[src/rtl/dmem_router.sv]
// Data-memory request router: forwards one CPU request to one of four
// targets by the top two address bits and returns a registered completion.
module dmem_router #(
  parameter int WIDTH   = 32,
  parameter int TIMEOUT = 15
) (
  input  logic             clk,
  input  logic             rst_n,
  input  logic             cpu_req,
  input  logic             cpu_we,
  input  logic [WIDTH-1:0] cpu_addr,
  input  logic [WIDTH-1:0] cpu_wdata,
  output logic [WIDTH-1:0] cpu_rdata,
  output logic             cpu_ack,
  output logic             cpu_err,
  output logic [3:0]       t_req,
  output logic             t_we,
  output logic [WIDTH-1:0] t_addr,
  output logic [WIDTH-1:0] t_wdata,
  input  logic [WIDTH-1:0] t_rdata0,
  input  logic [WIDTH-1:0] t_rdata1,
  input  logic [WIDTH-1:0] t_rdata2,
  input  logic [WIDTH-1:0] t_rdata3,
  input  logic [3:0]       t_ack
);

  localparam int CW = $clog2(TIMEOUT + 1);

  typedef enum logic [1:0] {
    IDLE,
    BUSY,
    DONE
  } state_t;

  state_t           state;
  state_t           state_d;
  logic [1:0]       sel;
  logic [CW-1:0]    cnt;
  logic             err;
  logic             hit;
  logic             tmo;
  logic [WIDTH-1:0] rsel;

  assign hit = t_ack[sel];
  assign tmo = (cnt == CW'(TIMEOUT - 1));

  always_comb begin
    rsel = '0;
    unique case (sel)
      2'd0: rsel = t_rdata0;
      2'd1: rsel = t_rdata1;
      2'd2: rsel = t_rdata2;
      2'd3: rsel = t_rdata3;
    endcase
  end

  always_comb begin
    state_d = state;
    unique case (state)
      IDLE:    if (cpu_req) state_d = BUSY;
      BUSY:    if (hit || tmo) state_d = DONE;
      DONE:    state_d = IDLE;
      default: state_d = IDLE;
    endcase
  end

  always_ff @(posedge clk or negedge rst_n) begin
    if (!rst_n) state <= IDLE;
    else        state <= state_d;
  end

  // Completion flags are raised one edge after DONE entry so every
  // output stays a plain register.
  always_ff @(posedge clk or negedge rst_n) begin
    if (!rst_n) begin
      sel       <= '0;
      cnt       <= '0;
      err       <= 1'b0;
      t_req     <= '0;
      t_we      <= 1'b0;
      t_addr    <= '0;
      t_wdata   <= '0;
      cpu_rdata <= '0;
      cpu_ack   <= 1'b0;
      cpu_err   <= 1'b0;
    end else begin
      cpu_ack <= 1'b0;
      cpu_err <= 1'b0;
      case (state)
        IDLE: begin
          if (cpu_req) begin
            sel     <= cpu_addr[WIDTH-1 -: 2];
            t_req   <= 4'b0001 << cpu_addr[WIDTH-1 -: 2];
            t_we    <= cpu_we;
            t_addr  <= cpu_addr;
            t_wdata <= cpu_wdata;
            cnt     <= '0;
          end
        end
        BUSY: begin
          if (hit) begin
            t_req     <= '0;
            cpu_rdata <= t_we ? '0 : rsel;
            err       <= 1'b0;
          end else if (tmo) begin
            t_req     <= '0;
            cpu_rdata <= '0;
            err       <= 1'b1;
          end else if (cnt != {CW{1'b1}}) begin
            cnt <= cnt + 1'b1;
          end
        end
        DONE: begin
          cpu_ack <= 1'b1;
          cpu_err <= err;
        end
        default: t_req <= '0;
      endcase
    end
  end

endmodule

[config.mk]
export PLATFORM = ihp-sg13g2
export DESIGN_NAME = dmem_router
export DESIGN_NICKNAME = d
export VERILOG_FILES = /design/src/rtl/dmem_router.sv
export SDC_FILE = /design/constraint.sdc
export NUM_CORES = 1
export LEC_CHECK = 0
export BUFFER_PORTS_ARGS = -buffer_cell sg13g2_buf_2
export CAP_MARGIN = 15
export CORE_ASPECT_RATIO = 0.6
export CORE_MARGIN = 20
export CORE_UTILIZATION = 40
export DETAILED_ROUTE_END_ITERATION = 6
export GPL_TIMING_DRIVEN = 0
export PLACE_DENSITY = 0.81
export SLEW_MARGIN = 20
export SYNTH_ARGS = -nofsm -noshare
export SYNTH_HDL_FRONTEND = slang
export SYNTH_SLANG_ARGS = --single-unit
[constraint.sdc]
create_clock -name clk -period 3 [get_ports clk]
set_input_delay 0.3 -clock clk [delete_from_list [all_inputs] [get_ports clk]]
set_output_delay 0.3 -clock clk [all_outputs]
set_load 0.03 [all_outputs]
-- Word-level counts from Yosys, hierarchy flattened
Cells that the tools add are included.
- memory bits (read-only): 0
- memories kept: 0
- logic and storage cells: 60
- latch bits: 0
- RAM bits: 0
- bits of input ports: 200
- register bits after elaboration: 112
- multiplexer cells: 22
- multiply operators: 0
- shift operators: 1
- divide/modulo/power cells: 0
- magnitude comparators: 1
- bitwise gates (word level): 1
- add/sub/neg operators: 1
- equality and inequality tests: 13
- reduce and logical (&&, ||, !) cells: 10
- operators with widths (operator ; count):
    $pmux W32 S4 ; 1
    $mux W32 ; 3
    $mux W4 ; 7
    $pmux W4 S3 ; 1
    $ne A2 B2 Y1 const B ; 5
    $pmux W4 S2 ; 1
    $eq A2 B2 Y1 const B ; 3
    $reduce_and A2 Y1 ; 3
    $mux W1 ; 5
    $reduce_and A5 Y1 ; 1
    $add A4 B1 Y4 const B ; 1
    $eq A2 B1 Y1 const B ; 2
    $eq A4 B4 Y1 const B ; 1
    $logic_not A2 Y1 ; 2
    $mux W2 ; 2
    $ne A4 B4 Y1 const B ; 1
    $pmux W2 S2 ; 1
    $reduce_bool A2 Y1 ; 2
    $shl A1 B2 Y4 const A ; 1
    $lt A2 B3 Y1 const B ; 1
    $ne A3 B3 Y1 const B ; 1
    $reduce_and A3 Y1 ; 1
    $bmux W1 S2 ; 1
    $logic_or A1 B1 Y1 ; 1
    $not A1 Y1 ; 1

-- Depth between registers and ports, before layout
Gate-level depths: netlist (run 1).
- depth in word-level cells: 5
- gate-level depth with buffers: 9
- gate-level depth less buffers: 5

-- Least setup slack after synthesis (run 1)
No wires, ideal clock.
- path kind: reg2reg
- start point: register sel[1]
- end point: register cpu_rdata[0]
- cell stages (with the launch flop): 6
- path slack: 1.733 ns
- data arrival time: 1.146 ns
- path buffers: 2
- period minus slack after synthesis: 1.267 ns
- setup time: 0.122 ns
- required time: 2.878 ns
- cells stage by stage: dfrbpq_1 buf_4 buf_1 mux4_1 nand2_1 o21ai_1
- cells in the longest elaborated chain, start to end: 4
- RTL lines (item ; line ; text):
    start, declared ; 37 ; logic [1:0] sel;
    start signal, assigned ; 92 ; sel <= cpu_addr[WIDTH-1 -: 2];
    $eq A2 B2 Y1, or another cell as far along ; 49 ; unique case (sel)
    $pmux W32 S4 or $mux W1 (tied branches) ; 49, 44 ;
    $mux W32 or $reduce_bool A2 Y1 (tied branches) ; -- ;
    $mux W32 or $reduce_and A2 Y1 (tied branches) ; -- ;
    end signal, assigned ; 103 ; cpu_rdata <= t_we ? '0 : rsel;
    end, declared ; 13 ; output logic [WIDTH-1:0] cpu_rdata,
Parallel ways exist; a longest one is shown, timed or not. The select of a mux whose other input is x is not followed.
A chain may end at the register's enable or synchronous reset.

-- Final worst setup path (run 1)
- start point: register state[1]
- end point: register t_addr[6]
- cells in the longest elaborated chain, start to end: 2
- RTL lines (item ; line ; text):
    start, declared ; 35 ; state_t state;
    start signal, assigned ; 69 ; else state <= state_d;
    $logic_not A2 Y1 ; 89 ; case (state)
    $reduce_and A2 Y1 (no source line) ; -- ;
    end signal, assigned ; 95 ; t_addr <= cpu_addr;
    end, declared ; 18 ; output logic [WIDTH-1:0] t_addr,
No other way between the ends.

==> results of run 1 <==
## worst max path at each step
| stage | from | endpoint | depth (start not counted) |
|---|---|---|---|
| 4_1_cts | state[1] | t_addr[6] | 10 |
| 5_1_grt | state[1] | t_addr[6] | 10 |
| 6_report | state[1] | t_addr[6] | 10 |
| 2_1_floorplan | sel[1] | cpu_rdata[0] | 5 |
| 3_5_place_dp | cpu_req | t_addr[6] | 10 |
| 3_3_place_gp | rst_n | t_addr[1] | 1 |
## logic make-up after synthesis
logic type,count (synthesis)
AO/OA/AOI/OAI,52
buffers and inverters,63
flip-flops,110
multiplexers,97
AND/OR/NAND/NOR,67
## final cells by class
type | instances | area [µm²]
fill | 1133 | 9230
sequential | 110 | 5390
multi-input combinational | 216 | 3450
timing repair buffer | 341 | 3020
clock buffer | 17 | 749
buffer | 26 | 316
inverter | 37 | 207
clock inverter | 2 | 10.9
## synth_stat cells, drive strengths merged, types with 4 or more instances
| library cell | count |
|---|---|
| a21oi | 9 |
| buf | 26 |
| dfrbpq | 110 |
| inv | 37 |
| mux2 | 64 |
| mux4 | 33 |
| nand2 | 40 |
| nand2b | 4 |
| nand3 | 4 |
| nor2 | 5 |
| nor3 | 4 |
| o21ai | 37 |
## power groups by stage
stage | Sequential [W] | Clock (W) | Combinational (W)
after CTS | 0.00314 | 0.00123 | 0.00286
after floorplan | 0.00369 | 0 | 0.00133
after global routing | 0.00318 | 0.00128 | 0.00301
final | 0.00313 | 0.00121 | 0.00283
after global placement | 0.00312 | 0 | 0.00275
after detailed placement | 0.00315 | 0 | 0.00286
## sequential cells by signal, indices dropped and copies added, names as in the netlist
name	cells
cpu_rdata	32
t_wdata	32
t_addr	31
cnt	4
t_req	4
state	2
cpu_ack	1
cpu_err	1
err	1
sel	1
t_we	1
## routing by layer
metal,vias up,part of all wire [%],wire length [µm]
Metal5,-,0,0
Metal4,0,1.3,331
Metal3,48,49,12800
Metal2,2006,50,13200
Metal1,2218,-,-
## worst max-delay path, stage by stage, from the launching register on
cell and delay (ns):
dfrbpq_1 0.17, buf_2 0.10, nand2b_1 0.09, buf_2 0.11, nor2_1 0.07, buf_2 0.12
buf_4 0.11, buf_1 0.21, buf_4 0.17, buf_1 0.23, mux2_1 0.22
## metrics by stage
stage	hold WS (ns)	cell area (µm²)	power (W)
finish	0.177	13100	0.00717
global route	0.160	13100	0.00747
CTS	0.163	13100	0.00723
detailed placement	0.272	12400	0.00601
global placement	0.273	12100	0.00587
floorplan	0.254	9360	0.00501
==> impl_metrics.yaml, run 1 <==
hold_path:
  whs_endpoint: "t_we"
  min_from: "cpu_we"
  min_path_type: "primary input to flop"
  hold-path-cell-count: 3
cts:
  clk_latency_ns: 0.30
  cts_htree_levels: 4
  postCtsResizedCells: 0
  cts_buffer_depth: 2
  numCtsBuffers: 17
  postCtsSetupBuffers: 0
  hold_buffers: 0
  tritoncts: "built"
  cts_root_buf: "buf_8"
  clk_pin_slew_ns: 0.03
  clock_sinks: 110
synth:
  synth.distinct_cells: 24
  synth-main-ff-cell: "dfrbpq_1"
  ys_warn_count: 1
  syn_area_mm2: 0.00936
  synth.ff_latch_count: 110
  syn_area_per_cell_um2: 24.1
  synthCells: 389
  yosysTopAreaCell: "dfrbpq_1"
  yosys.area_share.simple_pct: 5.80
  synth_seq_area_share_pct: 57.6
  synth-xor-area-share_pct: 0
  synth_comb_area_leader: "multiplexers"
  synth_compound_area_share_pct: 5.21
  syn_nets: 589
  synthTopCellsByArea: "dfrbpq_1 58%, mux4_1 13%, mux2_1 12%"
  synth.top_cell.area_share_pct: 57.6
  synth_mux_area_share_pct: 25.8
detailed_routing:
  drt_iter0_drc: 151
  drc: 0
  via_per_inst: 5.70
  dr.pass1.iters: 4
  vias: 4272
  routed_wl_um: 26300
  ant_nets: 0
  avgRoutedWirePerCell_um: 35.1
setup_path:
  r2r_start: "state[1]"
  reg2reg_to: "t_addr[6]"
  r2r_cells: 10
  cp-end-kind: "flop"
  worstPathArrival_ns: 1.89
  cp_max_fo: 8
  crit_type: "flop to flop"
  reg2reg_slack_ns: 1.28
  worstPathRequired_ns: 3.18
  cp-start-kind: "flop"
sta:
  max_freq_mhz: 582
  rsz0062_at_grt: "no"
  slew_violations: 0
  worst_pin_slew_ns: 0.383
  finClkSkew_ns: 0.00882
  hold_viol: 0
  setup_slack_ns: 1.28
  slew_headroom_pct: 84.7
  fin_crit_sh_pct: 57.3
  drv_fanout: 1
  setup_viol: 0
  fin_setup_tns_ns: 0
  finalCriticalPeriod_ns: 1.72
pwr:
  pwr-share-comb_pct: 39.5
  seqPwrFrac_pct: 43.7
  power.leakage_nw: 687
  intPower_w: 0.00507
  ir_drop_uv: 13200
  swShare_pct: 29.3
  p_per_area_mw_per_mm2: 546
  clkPwrFrac_pct: 16.9
  p_sw_w: 0.00210
grt:
  grt_util_metal4_pct: 0.0227
  grt.total_usage_pct: 9.04
  grt_max_degree: 17
  use_metal3_pct: 16.1
  top_usage_layer: "Metal2"
  grt_pass1_vias: 4893
  grt_first_pass_wirelength_um: 38200
  grt_overflow: 0
  metal2_usage_pct: 20.3
  antenna_found_initial: 0
finish:
  stdcell_count: 749
  final_common_cell: "buf_2"
  utilization_pct: 58.8
  final_cell_mix: "312 x buf_2, 110 x dfrbpq_1, 64 x mux2_1, 45 x buf_1, 40 x nand2_1"
  num_antenna_cells: 0
  areaGrowthSynthToFinish_pct: 40.4
  fin_nets: 949
  drive_gt1_share_pct: 45.4
floorplan:
  dieArea_mm2: 0.0376
  fp.dieW_um: 237
  start_util_pct: 41.8
  coreArea_mm2: 0.0224
  row_count: 30
  taps: 0
  ios: 303
  dieHeight_um: 158
placed_design:
  port_buffers: 302
  dp.cells: 730
  hpwlAfterDp_um: 22400
  gp_congestion: 0.653
  post-place-ws_ns: 1.17
run_status:
  outcome: "finished with violations"
  violations: "max-fanout violations"
run:
  cap_violations: 0
Power figures use the tool's default switching activity.
==> inputs of run 2 (changes only) <==
- clock period: 3 -> 1.6 ns (I/O delays scaled with it)
==> run 2 against run 1 <==
The flow still finishes with violations (max-fanout violations). Routed wire length is essentially flat. Non-clock buffer count is the same. Cell count is the same. First-iteration DRC count shrank 7.9%. Register-to-register slack lost 1.2 ns. Combinational power grew 89%. Critical path type unchanged. Maximum frequency grew 14%. Setup slack lost 1.2 ns. Sequential power grew 88%.
==> impl_metrics.yaml, run 2 (synthesis gave the netlist of run 1 again) <==
finish:
  areaGrowthSynthToFinish_pct: 40.7
  final_common_cell: "buf_2"
  num_antenna_cells: 0
  n_fill_cell: 1133
  reg.largest.list: "cpu_rdata (32), t_wdata (32), t_addr (31)"
  fin_nets: 949
  utilization_pct: 58.9
  drive_gt1_share_pct: 45.9
  final_cell_mix: "312 x buf_2, 110 x dfrbpq_1, 64 x mux2_1, 42 x buf_1, 40 x nand2_1"
detailed_routing:
  via_per_inst: 5.73
  drt_iter0_drc: 139
  wl_metal4_um: 309
  highest_layer: "Metal4"
  ant_nets: 0
  wl_metal3_um: 12800
  metal2Wirelength_um: 13200
  routed_wl_um: 26300
  dr.pass1.iters: 4
  drc: 0
  vias: 4292
  avgRoutedWirePerCell_um: 35.1
sta:
  hold_viol: 0
  rsz0062_at_grt: "no"
  max_freq_mhz: 663
  fin_crit_sh_pct: 94.3
  setup_viol: 0
  finClkSkew_ns: 0.00862
  worst_pin_slew_ns: 0.383
  slew_headroom_pct: 84.7
  whs_ns: 0.0369
  setup_slack_ns: 0.0911
  slew_violations: 0
  drv_fanout: 1
  finalCriticalPeriod_ns: 1.51
setup_path:
  r2r_cells: 7
  reg2reg_to: "cpu_rdata[3]"
  worstPathArrival_ns: 1.67
  cp.depth: 7
  cp_slowest_cell: "mux4_1"
  path_delay_family: "buffers and inverters"
  cp-start-kind: "flop"
  cp-end-kind: "flop"
  startpoint: "t_addr[30]"
  critPathCapture: "cpu_rdata[3]"
  crit_type: "flop to flop"
  critPathBufInv: 4
  cpPeakStageDelay_ns: 0.32
  cp_cell_sequence: "buf_8 > mux4_1 > o21ai_1 > inv_4 > buf_8 > buf_1 > o21ai_1"
  r2r_start: "t_addr[30]"
  reg2reg_slack_ns: 0.09
  worstPathRequired_ns: 1.76
  cp_max_fo: 8
grt:
  grt_overflow: 0
  grt_first_pass_wirelength_um: 38200
  grt.total_usage_pct: 9.04
  grt_max_degree: 17
  grt_pass1_vias: 4893
  antenna_found_initial: 0
placed_design:
  gp_congestion: 0.653
  hpwlAfterDp_um: 22400
  post-place-ws_ns: -0.148
  port_buffers: 302
pwr:
  p_per_area_mw_per_mm2: 1020
  power.leakage_nw: 685
  ir_drop_uv: 24700
cts:
  numCtsBuffers: 17
  cts_htree_levels: 4
  cts_root_buf: "buf_8"
  clock_sinks: 110
  tritoncts: "built"
  clk_pin_slew_ns: 0.03
  hold_buffers: 0
  clk_latency_ns: 0.30
  cts_buffer_depth: 2
run_status:
  outcome: "finished with violations"
  violations: "max-fanout violations"
floorplan:
  dieArea_mm2: 0.0376
  coreArea_mm2: 0.0224
  ios: 303
  fp.dieW_um: 237
  dieHeight_um: 158
  taps: 0
  start_util_pct: 41.8
  row_count: 30
run:
  cap_violations: 0
hold_path:
  hold-path-cell-count: 3
  min_path_type: "primary input to flop"
-- run 2: final cells by class --
type	instances	area, µm²	area share [%]
Sequential cell	110	5390	40.9
Inverter	37	207	1.57
Clock inverter	2	10.9	0.0827
Multi-Input combinational cell	216	3450	26.2
Timing Repair Buffer	341	3040	23.1
Buffer	26	316	2.40
Clock buffer	17	749	5.69
-- run 2: routing by layer --
layer   track usage (%)  vias to the layer above
Metal1                -                     2220
Metal2             20.3                     2023
Metal3             16.1                       49
Metal4           0.0227                        0
Metal5                0                        -
-- run 2: worst reg2reg max path: cells and delay by family, from the launching register on --
kind                   cells  stage delay [ns]
AO/OA/AOI/OAI              2             0.39
buffers and inverters      4             0.45
flip-flops                 1             0.20
multiplexers               1             0.32
-- run 2: worst min-delay path by stage --
stage          startpoint       to  slack, ns
4_1_cts            cpu_we     t_we       0.02
6_report           cpu_we     t_we       0.04
3_5_place_dp          err  cpu_err       0.27
3_3_place_gp          err  cpu_err       0.27
5_1_grt            cpu_we     t_we       0.02
2_1_floorplan         err  cpu_err       0.25
-- run 2: report_power, final --
group	switching, W	internal (W)	total (W)
Combinational	0.00277	0.00257	0.00534
Sequential	0.000416	0.00545	0.00587
Clock	0.000766	0.00150	0.00227
Total	0.00395	0.00952	0.0135
-- run 2: timing repair --
| action | CTS | global route |
|---|---|---|
| resized for setup | 3 | 4 |
| setup endpoints to repair | 16 | 27 |
| gates cloned | 0 | 0 |
| setup buffers | 0 | 0 |
| endpoints found under the hold margin | 0 | 0 |
-- run 2: per-stage QoR --
step                      setup TNS [ns]  cell area, µm²  total power (W)  cells
final                                  0           13200           0.0135    749
after global placement             -9.13           12100           0.0110    691
after detailed placement           -2.02           12400           0.0113    730
after CTS                              0           13100           0.0136    749
after floorplan                        0            9360          0.00940    389
after global routing                   0           13200           0.0140    749
==> inputs of run 3 (changes only) <==
- PLACE_DENSITY: 0.81 -> unset
- PLACE_DENSITY_LB_ADDON: unset -> 0.12
==> run 3 against run 2 <==
The run still ends with max-fanout violations unresolved. Setup slack better by 0.050 ns. Cell count up 0.40%. Sequential power barely moved. Non-clock buffer count is 3 higher. Design area is essentially flat. Critical path type unchanged. Critical endpoint is now cpu_rdata[23].
==> impl_metrics.yaml, run 3 (synthesis gave the netlist of run 1 again) <==
run_status:
  violations: "max-fanout violations"
  outcome: "finished with violations"
sta:
  worst_pin_slew_ns: 0.399
  finalCriticalPeriod_ns: 1.46
  slew_headroom_pct: 84.1
  setup_viol: 0
  drv_fanout: 1
  finClkSkew_ns: 0.00449
  max_freq_mhz: 685
  slew_violations: 0
  fin_crit_sh_pct: 91.2
  hold_viol: 0
  rsz0062_at_grt: "no"
finish:
  stdcell_count: 752
  fin_nets: 952
  utilization_pct: 58.9
  final_cell_mix: "314 x buf_2, 110 x dfrbpq_1, 64 x mux2_1, 45 x buf_1, 40 x nand2_1"
  areaGrowthSynthToFinish_pct: 40.8
  n_fill_cell: 1145
  final_common_cell: "buf_2"
  drive_gt1_share_pct: 45.7
  reg.largest.list: "cpu_rdata (32), t_wdata (32), t_addr (31)"
  num_antenna_cells: 0
placed_design:
  hpwlAfterDp_um: 23000
  gp_congestion: 0.619
  port_buffers: 302
  dp.cells: 730
pwr:
  seqPwrFrac_pct: 43.5
  p_sw_w: 0.00395
  intPower_w: 0.00953
  clkPwrFrac_pct: 16.8
  power.leakage_nw: 684
  swShare_pct: 29.3
  pwr-share-comb_pct: 39.7
  p_per_area_mw_per_mm2: 1020
  ir_drop_uv: 13600
cts:
  cts_htree_levels: 4
  numCtsBuffers: 17
  cts_root_buf: "buf_8"
  clk_pin_slew_ns: 0.03
  cts_buffer_depth: 2
  tritoncts: "built"
  clock_sinks: 110
  clk_latency_ns: 0.29
  hold_buffers: 0
grt:
  grt_util_metal4_pct: 0
  metal2_usage_pct: 22.5
  grt_first_pass_wirelength_um: 38400
  grt_max_degree: 17
  antenna_found_initial: 0
  grt_pass1_vias: 4837
  grt_overflow: 0
  use_metal3_pct: 14.9
  grt.total_usage_pct: 9.18
  top_usage_layer: "Metal2"
hold_path:
  min_from: "cpu_we"
  whs_endpoint: "t_we"
  min_path_type: "primary input to flop"
  hold-path-cell-count: 3
setup_path:
  cp-start-kind: "flop"
  cp_cell_sequence: "buf_4 > buf_1 > buf_1 > mux4_1 > nand2_1 > o21ai_1"
  worstPathRequired_ns: 1.77
  r2r_cells: 6
  critPathBufInv: 3
  cp-end-kind: "flop"
  reg2reg_to: "cpu_rdata[23]"
  reg2reg_slack_ns: 0.14
  cpMostUsedCell: "buf_1"
  cp_slowest_cell: "buf_1"
  worstPathArrival_ns: 1.63
  cpPeakStageDelay_ns: 0.37
  cp_max_fo: 8
  path_delay_family: "buffers and inverters"
  crit_type: "flop to flop"
  r2r_start: "sel[1]"
detailed_routing:
  vias: 4297
  avgRoutedWirePerCell_um: 35.6
  via_per_inst: 5.71
  dr.pass1.iters: 5
  routed_wl_um: 26700
  drc: 0
  drt_iter0_drc: 118
  ant_nets: 0
floorplan:
  dieArea_mm2: 0.0376
  ios: 303
  taps: 0
  dieHeight_um: 158
  row_count: 30
  coreArea_mm2: 0.0224
  start_util_pct: 41.8
  fp.dieW_um: 237
run:
  cap_violations: 0
==> run 3: cell count changes in the layout (fill, tap and decap cells not counted) <==
cell	previous run	this run
buf_2	312	314
buf_4	9	7
buf_1	42	45
==> run 3: worst max-delay path by stage <==
stage	from	cells after the start	slack, ns	end
after floorplan	sel[1]	5	0.33	cpu_rdata[0]
after CTS	state[1]	10	0.0002	t_addr[7]
after global routing	t_addr[30]	7	0.005	cpu_rdata[14]
after detailed placement	state[1]	10	-0.12	t_addr[7]
after global placement	rst_n	1	-0.18	cpu_rdata[7]
final	sel[1]	6	0.14	cpu_rdata[23]
==> run 3: repair_timing <==
action                     4_1_cts  5_1_grt
setup buffers                    0        3
pin swaps                        0        1
setup endpoints to repair       15       39
gates resized for setup          1        4
==> run 3: routing by layer <==
layer   vias to the layer above  wire, µm
Metal4                        0       288
Metal3                       26     11800
Metal5                        -         0
Metal1                     2216         -
Metal2                     2055     14600
==> run 3: final cells by class <==
class | count | area (µm²) | share of cell area, %
Buffer | 26 | 316 | 2.40
Clock inverter | 2 | 10.9 | 0.0826
Clock buffer | 17 | 749 | 5.69
Multi-Input combinational cell | 216 | 3450 | 26.2
Timing Repair Buffer | 344 | 3060 | 23.2
Sequential cell | 110 | 5390 | 40.9
Inverter | 37 | 207 | 1.57
==> run 3: power by group through the flow <==
stage          sequential [W]  combinational (W)  clock (W)
5_1_grt               0.00596            0.00571    0.00239
4_1_cts               0.00587            0.00540    0.00231
3_5_place_dp          0.00589            0.00539          0
6_report              0.00586            0.00536    0.00226
3_3_place_gp          0.00587            0.00519          0
2_1_floorplan         0.00691            0.00249          0
==> run 3: worst reg2reg max path, delay by kind of cell (launching register included) <==
kind                   cells  stage delay, ns
AND/OR/NAND/NOR            1            0.05
buffers and inverters      3            0.70
AO/OA/AOI/OAI              1            0.06
multiplexers               1            0.34
flip-flops                 1            0.19
==> run 3: through the flow <==
| stage | total power (W) | cell area (µm²) | setup TNS (ns) | worst slack (ns) | hold slack (ns) |
|---|---|---|---|---|---|
| after floorplan | 0.00940 | 9360 | 0 | 0.333 | 0.254 |
| after global placement | 0.0111 | 12100 | -14.11 | -0.176 | 0.266 |
| after detailed placement | 0.0113 | 12400 | -1.39 | -0.119 | 0.265 |
| after CTS | 0.0136 | 13100 | 0 | 0.000199 | 0.0215 |
| after global routing | 0.0141 | 13200 | 0 | 0.00457 | 0.0247 |
| final | 0.0135 | 13200 | 0 | 0.141 | 0.0361 |
